File: config.mk
export PLATFORM = ihp-sg13g2
export DESIGN_NAME = cpu_switchover_sequencer
export DESIGN_NICKNAME = d
export VERILOG_FILES = /design/src/rtl/cpu_switchover_sequencer.sv
export SDC_FILE = /design/constraint.sdc
export NUM_CORES = 1
export LEC_CHECK = 0
export ABC_CLOCK_PERIOD_IN_PS = 1850
export BUFFER_PORTS_ARGS = -buffer_cell sg13g2_buf_2
export CELL_PAD_IN_SITES_DETAIL_PLACEMENT = 2
export CELL_PAD_IN_SITES_GLOBAL_PLACEMENT = 2
export CORE_MARGIN = 22
export CORE_UTILIZATION = 42
export DETAILED_ROUTE_END_ITERATION = 12
export PLACE_DENSITY = 0.79
export REMOVE_ABC_BUFFERS = 1
export SYNTH_ARGS = -nofsm -noshare
export SYNTH_HDL_FRONTEND = slang
export SYNTH_SLANG_ARGS = --single-unit
File: constraint.sdc
create_clock -name clk -period 1.85 [get_ports clk]
set_input_delay 0.2775 -clock clk [delete_from_list [all_inputs] [get_ports clk]]
set_output_delay 0.2775 -clock clk [all_outputs]
set_load 0.01 [all_outputs]
File: src/rtl/cpu_switchover_sequencer.sv
// Make-before-break handover of the active CPU between redundant cores A and B.
// Powers up the standby core, waits for a stable heartbeat, moves the switch, then powers off the old core.
module cpu_switchover_sequencer #(
    parameter int CNT_W          = 32,
    parameter int PWR_SETTLE_CYC = 1000,
    parameter int HB_STABLE_CYC  = 16,
    parameter int HB_TIMEOUT_CYC = 50000,
    parameter int OFF_DELAY_CYC  = 500
) (
    input  logic clk,
    input  logic rst,
    input  logic req_valid,
    input  logic req_target,
    output logic req_ready,
    input  logic heartbeat_A,
    input  logic heartbeat_B,
    output logic power_on_A,
    output logic power_on_B,
    output logic switch,
    output logic busy,
    output logic done,
    output logic err
);

    typedef enum logic [2:0] {
        IDLE,
        SETTLE,
        WAIT_HB,
        SWITCH,
        OFF_WAIT,
        ABORT
    } state_t;

    localparam logic [63:0]      CNT_LIMIT    = 64'd1 << CNT_W;
    localparam logic [CNT_W-1:0] ONE          = CNT_W'(1);
    localparam logic [CNT_W-1:0] SETTLE_LAST  = CNT_W'(PWR_SETTLE_CYC - 1);
    localparam logic [CNT_W-1:0] TIMEOUT_LAST = CNT_W'(HB_TIMEOUT_CYC - 1);
    localparam logic [CNT_W-1:0] OFF_LAST     = CNT_W'(OFF_DELAY_CYC - 1);
    localparam logic [CNT_W-1:0] STABLE_N     = CNT_W'(HB_STABLE_CYC);

    // Reject parameter sets that cannot be represented by the phase counters.
    generate
        if (PWR_SETTLE_CYC < 1 || HB_STABLE_CYC < 1 || OFF_DELAY_CYC < 1 ||
            HB_TIMEOUT_CYC <= HB_STABLE_CYC ||
            64'(PWR_SETTLE_CYC) >= CNT_LIMIT || 64'(HB_STABLE_CYC) >= CNT_LIMIT ||
            64'(HB_TIMEOUT_CYC) >= CNT_LIMIT || 64'(OFF_DELAY_CYC) >= CNT_LIMIT) begin : g_param_check
            $error("cpu_switchover_sequencer: illegal parameter combination");
        end
    endgenerate

    state_t           state;
    logic             tgt;
    logic [CNT_W-1:0] counter;
    logic [CNT_W-1:0] stab;
    logic [CNT_W-1:0] stab_next;
    logic             hb_tgt;
    logic             stab_hit;
    logic             timeout_hit;
    logic             accept;

    always_comb begin
        hb_tgt = tgt ? heartbeat_B : heartbeat_A;
        stab_next = '0;
        if (hb_tgt) begin
            stab_next = (stab == '1) ? stab : stab + ONE;
        end
        stab_hit    = (stab_next == STABLE_N);
        timeout_hit = (counter == TIMEOUT_LAST);
        accept      = req_valid & req_ready;
    end

    // Stability wins over timeout when both land on the same WAIT_HB cycle.
    always_ff @(posedge clk) begin
        if (rst) begin
            state      <= IDLE;
            tgt        <= 1'b0;
            counter    <= '0;
            stab       <= '0;
            power_on_A <= 1'b1;
            power_on_B <= 1'b0;
            switch     <= 1'b0;
            req_ready  <= 1'b1;
            busy       <= 1'b0;
            done       <= 1'b0;
            err        <= 1'b0;
        end else begin
            done <= 1'b0;
            err  <= 1'b0;
            case (state)
                IDLE: begin
                    if (accept) begin
                        tgt <= req_target;
                        if (req_target == switch) begin
                            done <= 1'b1;
                        end else begin
                            if (req_target) power_on_B <= 1'b1;
                            else            power_on_A <= 1'b1;
                            counter   <= '0;
                            stab      <= '0;
                            state     <= SETTLE;
                            busy      <= 1'b1;
                            req_ready <= 1'b0;
                        end
                    end
                end
                SETTLE: begin
                    if (counter == SETTLE_LAST) begin
                        counter <= '0;
                        stab    <= '0;
                        state   <= WAIT_HB;
                    end else begin
                        counter <= counter + ONE;
                    end
                end
                WAIT_HB: begin
                    stab    <= stab_next;
                    counter <= counter + ONE;
                    if (stab_hit) begin
                        counter <= '0;
                        state   <= SWITCH;
                    end else if (timeout_hit) begin
                        counter <= '0;
                        state   <= ABORT;
                    end
                end
                SWITCH: begin
                    switch  <= tgt;
                    counter <= '0;
                    state   <= OFF_WAIT;
                end
                OFF_WAIT: begin
                    if (counter == OFF_LAST) begin
                        if (tgt) power_on_A <= 1'b0;
                        else     power_on_B <= 1'b0;
                        done      <= 1'b1;
                        counter   <= '0;
                        state     <= IDLE;
                        busy      <= 1'b0;
                        req_ready <= 1'b1;
                    end else begin
                        counter <= counter + ONE;
                    end
                end
                ABORT: begin
                    // Only the core we tried to bring up is dropped; the active one is untouched.
                    if (tgt) power_on_B <= 1'b0;
                    else     power_on_A <= 1'b0;
                    err       <= 1'b1;
                    counter   <= '0;
                    state     <= IDLE;
                    busy      <= 1'b0;
                    req_ready <= 1'b1;
                end
                default: begin
                    counter   <= '0;
                    state     <= IDLE;
                    busy      <= 1'b0;
                    req_ready <= 1'b1;
                end
            endcase
        end
    end

endmodule

==> summary.txt, run 1 <==
Status
  • Outcome: finished, violations left
  • Failing checks: fanout limit

Timing
  • Max transition margin: 0.881
  • Fin crit share: 0.989
  • Max-slew violation count: 0
  • Hold Slack: ~0.18 ns
  • Final setup violation count: 0
  • Worst-margin pin slew: 0.298 ns
  • Max-fanout violation count: 1
  • Skew final: 0.0142 ns
  • Setup TNS: 0 ns
  • RSZ-0062 raised after global routing: yes
  • Fin. Hold Viols: 0
  • FMAX: approximately 0.55 GHz
  • Period minus WS final: 1.83 ns

Detailed routing
  • 1st-iter DRT viols: 254
  • DRC Markers: 0
  • Post-DR vias/cell: approximately 6.2
  • Drt first pass iters: 4
  • DRT antenna net count: 0
  • WL/cell: 27.6 um
  • Routed WL: 20,100 um
  • Vias: between 4,000 and 5,000

Worst setup path
  • WP data arrival: around 2.0 ns
  • CP peak stage delay: approximately 0.25 ns
  • Crit Path Max Fanout: 6
  • Worst Path Required: between 2 and 2.5 ns
  • Critical Setup Path Class: flop to flop
  • Critical path cell sequence: nand4_1, or4_1, buf_2, nor4_2, mux2_1, or4_1, a21oi_2, buf_2, buf_8, nor3_2
  • Crit end category: flop
  • Slowest-stage cell, CP: or4_1
  • Nature of the critical path startpoint: flop

Yosys
  • Cells taking the most area after synthesis: dfrbpq_1 (42%), o21ai_1 (6.2%), a21oi_1 (5.6%)
  • Syn_area_per_cell: between 10 and 15 um^2
  • Dominant synthesized flop cell: dfrbpq_1
  • Mapped cell area: a little under 9000 um^2
  • Top cell type's share of synthesized area: 0.424
  • Seq/Total Area, Yosys: 0.424
  • Netlist cell types: 36
  • Yosys warns: 1
  • Syn Inst Count: between 500 and 600
  • Dominant cell type by area after synthesis: dfrbpq_1
  • Number of synthesized register bits: 75

Power and ir drop
  • Leakage power: 635 nW
  • PwrDens: roughly 500 nW/um^2
  • VDD IR max: between 6 and 7 mV

Clock network
  • Clock Tree Root: buf_8
  • CTS Buf Count: 17
  • CTS Hold Buffers Added: 0
  • CTS tree: done
  • Worst-skew pair later-pin latency: ~0.30 ns
  • Max clock buf depth: 2
  • Clk slew on worst S/H paths: 0.03 ns
  • H-tree depth: 4
  • CTS sink count: between 70 and 80

Final layout
  • Synthesis-to-finish area growth: 20.8%
  • Multi-input gate area: about 4400 um^2
  • Post-layout instance area: about 10,000 um^2
  • N_diodes: 0
  • Post-Layout Cell Count: between 700 and 800
  • Share of layout cells above drive strength 1: 0.124
  • Register area: ~3700 um^2
  • Fill cells: approximately 1,300
  • Final #Nets: roughly 730
  • Commonest non-fill, non-tap cell in the layout: tiehi
  • Most frequent cells in the layout: tiehi (75), dfrbpq_1 (73), buf_1 (71)

Floorplan
  • Row count: 37
  • Die width: between 150 and 200 um
  • Tap cells: 0
  • Core Footprint: 20,100 um^2
  • Io pins: 13
  • Starting Density: 0.432
  • Die area: 35,200 um^2
  • Die height: ~190 um

Placed design
  • Dpl hpwl: 14,600 um
  • I/O Buffers: 12
  • Placed inst area: between 9000 and 10,000 um^2
  • Gp weighted congestion: between 0.4 and 0.5
  • Placed insts: between 600 and 700

Flow run
  • Max-Cap Viols: 0

Global route
  • Largest net degree at the start of global routing: 17
  • Aggregate global-route resource usage: 0.0749
  • Initial antenna violation count: 0
  • Global route overflow: 0
  • First-pass GRT wire length: slightly above 30,000 um
  • Vias in the first global route: roughly 4,800

Worst hold path
  • Min-delay worst type: input pin to flop
metrics by stage:
| step | setup slack (ns) | utilization | total power, mW |
|---|---|---|---|
| CTS | 0.00464 | 0.509 | 5.11 |
| floorplan | -0.467 | - | 2.78 |
| global placement | 0.0678 | 0.467 | 3.16 |
| finish | 0.0195 | 0.522 | 5.19 |
| global route | -0.0956 | 0.522 | 5.40 |
| detailed placement | -0.195 | 0.467 | 3.19 |
Yosys cell counts (2+ instances only):
master	count
a21o_1	4
a21oi_1	54
a221oi_1	3
and2_1	19
and3_1	9
buf_1	32
buf_2	11
buf_4	5
buf_8	6
dfrbpq_1	75
inv_1	19
mux2_1	3
nand2_1	37
nand2_2	2
nand2b_1	7
nand3_1	23
nand3b_1	4
nand4_1	18
nor2_1	46
nor2b_1	14
nor3_1	30
nor3_2	16
nor4_1	33
nor4_2	2
o21ai_1	59
or2_1	4
or3_1	4
or4_1	6
xnor2_1	14
xor2_1	16
layout make-up:
cell class                      instances  share of cell area
Clock buffer                           17              0.0716
Clock inverter                          5             0.00260
Inverter                               19             0.00988
Multi-Input combinational cell        432               0.424
Sequential cell                        75               0.351
Tie cell                               75              0.0520
Timing Repair Buffer                  105              0.0884
repair_timing:
| item | 4_1_cts | 5_1_grt |
|---|---|---|
| setup buffers | 3 | 16 |
| resized for setup | 8 | 26 |
| endpoints found under the hold margin | 0 | 0 |
| gates cloned | 0 | 0 |
| endpoints found under the setup margin | 38 | 66 |
| pin swaps | 3 | 18 |
per-layer routing:
layer | global-route usage | routed length (um)
Metal4 | 0 | 442
Metal5 | 0 | 0
Metal2 | 0.206 | 11800
Metal3 | 0.106 | 7820
state kept, by name, indices dropped and copies added (netlist names):
signal / count
busy: 1
counter: 32
done: 1
err: 1
power_on_A: 1
power_on_B: 1
req_ready: 1
stab: 32
state: 3
switch: 1
tgt: 1
path summary, 6_finish.rpt:
check	from	end	slack, ns	depth (start not counted)
hold reg to reg	power_on_B$_SDFFE_PP0P_	power_on_B$_SDFFE_PP0P_	0.30	2
setup reg to reg	stab[1]$_SDFFE_PP0P_	counter[26]$_SDFFE_PP0P_	0.02	10
setup / recovery	stab[1]$_SDFFE_PP0P_	counter[26]$_SDFFE_PP0P_	0.02	10
hold / removal	rst	stab[31]$_SDFFE_PP0P_	0.18	2
kinds of logic after synthesis:
kind of cell / Yosys count / synth area share
DFF: 75 / 0.424
and+or+nand+nor: 277 / 0.312
AOI/OAI and AO/OA: 122 / 0.132
xor gates and xnor gates: 30 / 0.0502
other: 1 / 0.000837
buffers and inverters: 73 / 0.0749
muxes: 3 / 0.00628
worst max-delay path: cells and delay by family (launching register included):
kind / cells / cell delay [ns]
simple gates: 5 / 0.86
buf+inv: 3 / 0.29
mux: 1 / 0.20
flops: 1 / 0.19
compound gates: 1 / 0.15
power by group:
| group | total (mW) | internal [mW] | switching (mW) |
|---|---|---|---|
| Clock | 1.86 | 1.30 | 0.563 |
| Sequential | 2.31 | 2.28 | 0.0318 |
| Combinational | 1.01 | 0.416 | 0.596 |
| Total | 5.19 | 4.00 | 1.19 |
Note: power is estimated with default switching activity, not from simulation.
==> inputs of run 2 (changes only) <==
--- a/config.mk
+++ b/config.mk
@@ -5,14 +5,14 @@
 export SDC_FILE = /design/constraint.sdc
 export NUM_CORES = 1
 export LEC_CHECK = 0
-export ABC_CLOCK_PERIOD_IN_PS = 1850
+export ABC_CLOCK_PERIOD_IN_PS = 2200
 export BUFFER_PORTS_ARGS = -buffer_cell sg13g2_buf_2
 export CELL_PAD_IN_SITES_DETAIL_PLACEMENT = 2
 export CELL_PAD_IN_SITES_GLOBAL_PLACEMENT = 2
 export CORE_MARGIN = 22
-export CORE_UTILIZATION = 42
+export CORE_UTILIZATION = 45
 export DETAILED_ROUTE_END_ITERATION = 12
-export PLACE_DENSITY = 0.79
+export PLACE_DENSITY = 0.85
 export REMOVE_ABC_BUFFERS = 1
 export SYNTH_ARGS = -nofsm -noshare
 export SYNTH_HDL_FRONTEND = slang
==> constraint.sdc (replaced) <==
create_clock -name clk -period 2.2 [get_ports clk]
set_input_delay 0.33 -clock clk [delete_from_list [all_inputs] [get_ports clk]]
set_output_delay 0.33 -clock clk [all_outputs]
set_load 0.01 [all_outputs]
==> run 2 against run 1 <==
Against the previous run:
- the flow still finishes with violations (fanout limit)
- clock-buffer cell count did not move
- clock skew fell by 0.0030 ns
- critical path depth did not move
- critical endpoint is now counter[24]$_SDFFE_PP0P_
==> summary.txt, run 2 (synthesis gave the netlist of run 1 again) <==
Clock network
  • CTS Buf Count: 17
  • CTS sink count: 75
  • Clock Tree Root: buf_8
  • H-tree depth: 4
  • Worst-skew pair later-pin latency: 0.30 ns
  • CTS tree: done
  • Max clock buf depth: 2
  • Clk slew on worst S/H paths: 0.03 ns

Global route
  • Vias in the first global route: 4,731
  • Global route overflow: 0
  • Largest net degree at the start of global routing: 17
  • Aggregate global-route resource usage: 0.0805
  • First-pass GRT wire length: 31,200 um
  • Metal2 global-route usage: 0.223
  • Initial antenna violation count: 0
  • Gr busiest metal: Metal2
  • Metal4 Track Usage GR: 0.00244
  • Metal3 usage: 0.110

Worst setup path
  • Worst Path Required: 2.36 ns
  • Crit end category: flop
  • Nature of the critical path startpoint: flop
  • Top delay family on crit path: simple AND/OR/NAND/NOR gates
  • Crit Path Max Fanout: 8
  • WP data arrival: 2.20 ns
  • Slowest-stage cell, CP: or4_1
  • Critical Setup Path Class: flop to flop
  • Critical path cell sequence: nand4_1, or4_1, buf_1, buf_1, nor4_1, a21oi_1, or4_1, a21oi_2, buf_4, nor3_2
  • CP bufs+invs: 3
  • CP peak stage delay: 0.26 ns

Status
  • Outcome: finished, violations left
  • Failing checks: fanout limit

Power and ir drop
  • PwrDens: ~420 nW/um^2
  • VDD IR max: 21.6 mV
  • Leakage power: 589 nW
  • Final Total Pwr: 4.20 mW

Placed design
  • Gp weighted congestion: around 0.47
  • Dpl hpwl: roughly 14,000 um
  • I/O Buffers: 12

Final layout
  • N_diodes: 0
  • Multi-input gate area: around 4300 um^2
  • Register area: 3670 um^2
  • Share of layout cells above drive strength 1: 0.0848
  • Final #Nets: around 700
  • Biggest regs: counter (32), stab (32), state (3)
  • Synthesis-to-finish area growth: 14.4%
  • Most frequent cells in the layout: dfrbpq_1 (75), tiehi (75), o21ai_1 (59)
  • Fill cells: approximately 1,200

Floorplan
  • Tap cells: 0
  • Core Footprint: 18,900 um^2
  • Die area: between 30,000 and 40,000 um^2
  • Starting Density: 0.459
  • Die height: ~180 um
  • Row count: 36
  • Io pins: 13
  • Die width: between 150 and 200 um

Detailed routing
  • Routed WL: 19,500 um
  • WL/cell: ~28 um
  • Post-DR vias/cell: ~6.5
  • DRC Markers: 0
  • 1st-iter DRT viols: ~250
  • Drt first pass iters: 6
  • DRT antenna net count: 0
  • Vias: around 4,400

Flow run
  • Max-Cap Viols: 0

Timing
  • Max-slew violation count: 0
  • FMAX: around 0.5 GHz
  • RSZ-0062 raised after global routing: no
  • Fin crit share: 0.926
  • Period minus WS final: 2.04 ns
  • Skew final: 0.0112 ns
  • Max-fanout violation count: 1
  • Final setup violation count: 0
  • Worst-margin pin slew: ~0.32 ns
  • Max transition margin: 0.871
  • Hold Slack: approximately 0.22 ns
  • Fin. Hold Viols: 0

Worst hold path
  • Min-delay worst type: input pin to flop
==> run 2: cell count changes in the layout (fill, tap and decap cells not counted), sizes merged <==
cell,previous run,this run
buf,122,78
==> run 2: path summary, 6_finish.rpt <==
check                          startpoint                        to  slack, ns  cells after the start
hold reg to reg   power_on_B$_SDFFE_PP0P_   power_on_B$_SDFFE_PP0P_       0.31                      2
setup / recovery     stab[0]$_SDFFE_PP0P_  counter[24]$_SDFFE_PP0P_       0.16                     10
hold / removal                        rst     stab[31]$_SDFFE_PP0P_       0.22                      2
setup reg to reg     stab[0]$_SDFFE_PP0P_  counter[24]$_SDFFE_PP0P_       0.16                     10
==> run 2: routing by layer <==
| layer | wire length [um] | vias up |
|---|---|---|
| Metal1 | - | 2232 |
| Metal2 | 11600 | 2112 |
| Metal3 | 7440 | 78 |
| Metal4 | 478 | 0 |
| Metal5 | 0 | - |
==> run 2: timing repair <==
action                                  in CTS  in global routing
resized for setup                            0                  2
endpoints found under the setup margin       5                 15
setup buffers                                2                  4
hold buffers                                 0                  0
pin swaps                                    1                  2
==> run 2: cell type report <==
type	count	share of cell area
Multi-Input combinational cell	432	0.438
Sequential cell	75	0.370
Clock buffer	17	0.0755
Tie cell	75	0.0549
Timing Repair Buffer	61	0.0485
Inverter	19	0.0104
Clock inverter	5	0.00274
==> run 2: power breakdown <==
group          internal (mW)  switching, mW  total (mW)
Clock                   1.09          0.470        1.56
Sequential              1.92         0.0302        1.95
Combinational          0.209          0.477       0.686
==> run 2: per-stage QoR <==
stage	setup WS [ns]	instances	cell area, um^2	setup TNS, ns	utilization
3_5_place_dp	0.000246	656	9090	0	0.482
4_1_cts	0.0927	680	9880	0	0.524
5_1_grt	0.0335	684	9920	0	0.525
6_report	0.162	684	9920	0	0.525
3_3_place_gp	0.128	656	9090	0	0.482
2_1_floorplan	-0.117	601	8660	-2.06	-
==> inputs of run 3 (changes only) <==
--- a/config.mk
+++ b/config.mk
@@ -5,12 +5,13 @@
 export SDC_FILE = /design/constraint.sdc
 export NUM_CORES = 1
 export LEC_CHECK = 0
+export ABC_AREA = 1
 export ABC_CLOCK_PERIOD_IN_PS = 2200
 export BUFFER_PORTS_ARGS = -buffer_cell sg13g2_buf_2
 export CELL_PAD_IN_SITES_DETAIL_PLACEMENT = 2
 export CELL_PAD_IN_SITES_GLOBAL_PLACEMENT = 2
 export CORE_MARGIN = 22
-export CORE_UTILIZATION = 45
+export CORE_UTILIZATION = 44
 export DETAILED_ROUTE_END_ITERATION = 12
 export PLACE_DENSITY = 0.85
 export REMOVE_ABC_BUFFERS = 1
==> run 3 against run 2 <==
Against the previous run:
- the flow now stops in clock tree synthesis (4_1_cts)
- synthesized area shrank 4.9%
- synthesized cell count increased by 2.1%
==> summary.txt, run 3 <==
Placed design
  • Placed inst area: between 9000 and 10,000 um^2
  • Gp weighted congestion: around 0.48
  • Dpl hpwl: ~16,000 um
  • I/O Buffers: 12

Yosys
  • Netlist cell types: 31
  • Syn_area_per_cell: between 10 and 15 um^2
  • Cells taking the most area after synthesis: dfrbpq_1 (45%), nand2_1 (10%), a21oi_1 (6.8%)
  • Most frequent cell after synthesis: nand2_1
  • Number of synthesized register bits: 75
  • Top cell type's share of synthesized area: 0.446
  • Syn Inst Count: approximately 590
  • Synth top cells by count: nand2_1 (115), dfrbpq_1 (75), inv_1 (70)
  • Mapped cell area: ~8000 um^2
  • Dominant synthesized flop cell: dfrbpq_1
  • Yosys warns: 1
  • Seq/Total Area, Yosys: 0.446
  • Dominant cell type by area after synthesis: dfrbpq_1

Clock network
  • H-tree depth: 4
  • Clock Tree Root: buf_4
  • Post-cts sizing count: 99
  • Postcts setup bufs: 153
  • CTS sink count: 75
  • CTS Hold Buffers Added: 0
  • Max clock buf depth: 2
  • CTS Buf Count: 17

Status
  • Outcome: aborted with a tool error
  • Log Error: [ERROR DPL-0033] detailed placement checks failed during check placement.
  • Last flow stage reached: clock tree synthesis (4_1_cts)

Floorplan
  • Io pins: 13
  • Die height: ~180 um
  • Die width: roughly 180 um
  • Row count: 36
  • Starting Density: 0.444
run 3: cell count changes after synthesis, moves of 10 or more:
| cell | delta |
|---|---|
| nor3_1 | -16 |
| xor2_1 | -10 |
| nor2_1 | +10 |
| o21ai_1 | -19 |
| nand2_1 | +78 |
| and2_1 | -18 |
| buf_1 | -18 |
| inv_1 | +51 |
| nor4_1 | -26 |
run 3: cell families after synthesis:
family / Yosys count / synth area share
buffers and inverters: 96 / 0.0795
other: 1 / 0.000880
flip-flops: 75 / 0.446
XOR/XNOR: 19 / 0.0335
AND/OR/NAND/NOR: 291 / 0.313
AO/OA/AOI/OAI: 111 / 0.127
run 3: through the flow:
step,utilization,worst slack (ns),cells,setup TNS [ns]
floorplan,-,-0.856,644,-38.22
detailed placement,0.526,-0.666,801,-28.61
global placement,0.526,-0.459,801,-16.56
==> inputs of run 4 (changes only) <==
--- a/config.mk
+++ b/config.mk
@@ -8,12 +8,10 @@
 export ABC_AREA = 1
 export ABC_CLOCK_PERIOD_IN_PS = 2200
 export BUFFER_PORTS_ARGS = -buffer_cell sg13g2_buf_2
-export CELL_PAD_IN_SITES_DETAIL_PLACEMENT = 2
-export CELL_PAD_IN_SITES_GLOBAL_PLACEMENT = 2
 export CORE_MARGIN = 22
-export CORE_UTILIZATION = 44
+export CORE_UTILIZATION = 30
 export DETAILED_ROUTE_END_ITERATION = 12
-export PLACE_DENSITY = 0.85
+export PLACE_DENSITY_LB_ADDON = 0.15
 export REMOVE_ABC_BUFFERS = 1
 export SYNTH_ARGS = -nofsm -noshare
 export SYNTH_HDL_FRONTEND = slang
==> run 4 against run 3 <==
Against the previous run:
- the flow now finishes, with violations (fanout limit, setup timing)
- synthesized area did not move
- synthesized cell count unchanged
==> summary.txt, run 4 <==
Status
  • Outcome: finished, violations left
  • Failing checks: fanout limit, setup timing

Placed design
  • Gp weighted congestion: roughly 0.47
  • Pre-CTS setup slack: -0.575 ns
  • Dpl hpwl: 11,900 um
  • Placed insts: 804
  • I/O Buffers: 12

Flow run
  • Max-Cap Viols: 0

Yosys
  • Dominant cell type by area after synthesis: dfrbpq_1
  • Syn Inst Count: about 590
  • Dominant synthesized flop cell: dfrbpq_1
  • Mapped cell area: 8240 um^2
  • Syn_area_per_cell: 13.9 um^2
  • Synth top cells by count: nand2_1 (115), dfrbpq_1 (75), inv_1 (70)
  • Netlist cell types: 31
  • Seq/Total Area, Yosys: 0.446
  • Number of synthesized register bits: between 70 and 80
  • Yosys warns: 1
  • Top cell type's share of synthesized area: 0.446
  • Most frequent cell after synthesis: nand2_1
  • Cells taking the most area after synthesis: dfrbpq_1 (45%), nand2_1 (10%), a21oi_1 (6.8%)

Final layout
  • Biggest regs: counter (32), stab (32), state (3)
  • Fin util: 0.418
  • Most frequent cells in the layout: buf_1 (148), nand2_1 (102), tiehi (75)
  • Commonest non-fill, non-tap cell in the layout: buf_1
  • N_diodes: 0
  • Share of layout cells above drive strength 1: 0.172
  • Synthesis-to-finish area growth: 36.4%
  • Fill cells: roughly 1,800
  • Final #Nets: 859
  • Post-Layout Cell Count: between 800 and 900

Worst hold path
  • Min-delay worst type: input pin to flop

Clock network
  • CTS Hold Buffers Added: 0
  • CTS tree: done
  • CTS Buf Count: 17
  • CTS sink count: 75
  • H-tree depth: 4
  • Max clock buf depth: 2
  • Worst-skew pair later-pin latency: ~0.30 ns
  • Clk slew on worst S/H paths: approximately 0.030 ns
  • Clock Tree Root: buf_8

Global route
  • Largest net degree at the start of global routing: 17
  • Global route overflow: 0
  • Vias in the first global route: about 4,500
  • Aggregate global-route resource usage: 0.0496
  • Initial antenna violation count: 0
  • First-pass GRT wire length: roughly 26,000 um

Power and ir drop
  • VDD IR max: 7.18 mV
  • Leakage power: about 1000 nW
  • PwrDens: ~410 nW/um^2

Floorplan
  • Die height: 210 um
  • Io pins: 13
  • Tap cells: 0
  • Die area: 44,000 um^2
  • Starting Density: 0.306
  • Core Footprint: roughly 27,000 um^2
  • Die width: approximately 210 um
  • Row count: 43

Timing
  • Worst-margin pin slew: ~0.38 ns
  • Period minus WS final: approximately 2.7 ns
  • Max-slew violation count: 0
  • Max-fanout violation count: 1
  • Max transition margin: 0.849
  • FMAX: 0.374 GHz
  • Fin worst setup slack: -0.477 ns
  • Fin. Hold Viols: 0
  • Final setup violation count: slightly above 60
  • Skew final: ~0.0062 ns
  • RSZ-0062 raised after global routing: yes
  • Fin crit share: 1.22
  • Hold Slack: 0.208 ns

Worst setup path
  • Critical Setup Path Class: flop to flop
  • Crit Path Max Fanout: 4
  • WP data arrival: between 2 and 3 ns
  • Nature of the critical path startpoint: flop
  • Crit end category: flop
  • Worst Path Required: approximately 2.4 ns

Detailed routing
  • WL/cell: between 15 and 20 um
  • Vias: 4,393
  • Post-DR vias/cell: ~5.1
  • DRC Markers: 0
  • Drt first pass iters: 4
  • Routed WL: between 15,000 and 20,000 um
  • 1st-iter DRT viols: 153
  • DRT antenna net count: 0
## run 4: worst max-delay path: stages (launching register included)
cell and delay (ns):
dfrbpq_1 0.18, nand2_2 0.06, nor3_2 0.10, nand4_1 0.17, nor3_2 0.12, nand4_1 0.16, nor3_2 0.12, nand4_1 0.18
nor2_2 0.11, nand3_1 0.14, nor2_2 0.11, buf_1 0.10, nand2_2 0.07, o21ai_1 0.12, nor2_2 0.07, nor3_2 0.11
nand3_1 0.13, buf_4 0.11, nand2_2 0.04, nand2_2 0.06, nor2_2 0.09, buf_2 0.11, buf_8 0.08, nor3_2 0.03
## run 4: metrics by stage
stage               power (mW)  cell area, um^2  TNS (ns)
CTS                       4.68            10900    -19.24
global route              4.85            11200    -33.82
detailed placement        2.97             9740    -29.74
global placement          2.96             9740    -23.83
finish                    4.62            11200    -16.96
floorplan                 2.51             8530    -38.22
## run 4: final cells by class
class                   instances  area (um^2)  area share
multi-input cells             421         4080       0.363
repair buffers                190         1750       0.155
flip-flops and latches         75         3680       0.327
inverters                      73          415      0.0370
clock buffers                  17          749      0.0667
clock inverters                 5         27.2     0.00242
tie cells                      75          544      0.0484
## run 4: path summary, 6_finish.rpt
path / end / depth (start not counted) / slack, ns / startpoint
max: counter[10]$_SDFFE_PP0P_ / 23 / -0.48 / stab[1]$_SDFFE_PP0P_
min: stab[20]$_SDFFE_PP0P_ / 2 / 0.21 / rst
max reg2reg: counter[10]$_SDFFE_PP0P_ / 23 / -0.48 / stab[1]$_SDFFE_PP0P_
min reg2reg: busy$_SDFFE_PP0P_ / 2 / 0.31 / busy$_SDFFE_PP0P_
## run 4: routing by layer
layer | vias up | wire, um | GRT usage
Metal1 | 2440 | - | -
Metal2 | 1905 | 8810 | 0.120
Metal3 | 48 | 6860 | 0.0828
Metal4 | 0 | 159 | 0
Metal5 | - | 0 | 0
## run 4: kinds of logic after synthesis
kind of cell | share of synthesized area
DFF | 0.446
other | 0.000880
buffers and inverters | 0.0795
AOI/OAI and AO/OA | 0.127
xor gates and xnor gates | 0.0335
and+or+nand+nor | 0.313
## run 4: where the power goes
group          internal [mW]  switching (mW)
logic                  0.378           0.693
registers               1.95          0.0253
clock network           1.09           0.471
total                   3.43            1.19
## run 4: what timing repair did
action	in CTS	in global routing
cloned	0	0
setup buffers	23	23
pin swaps	11	13
resized for setup	60	32
endpoints found under the setup margin	67	67
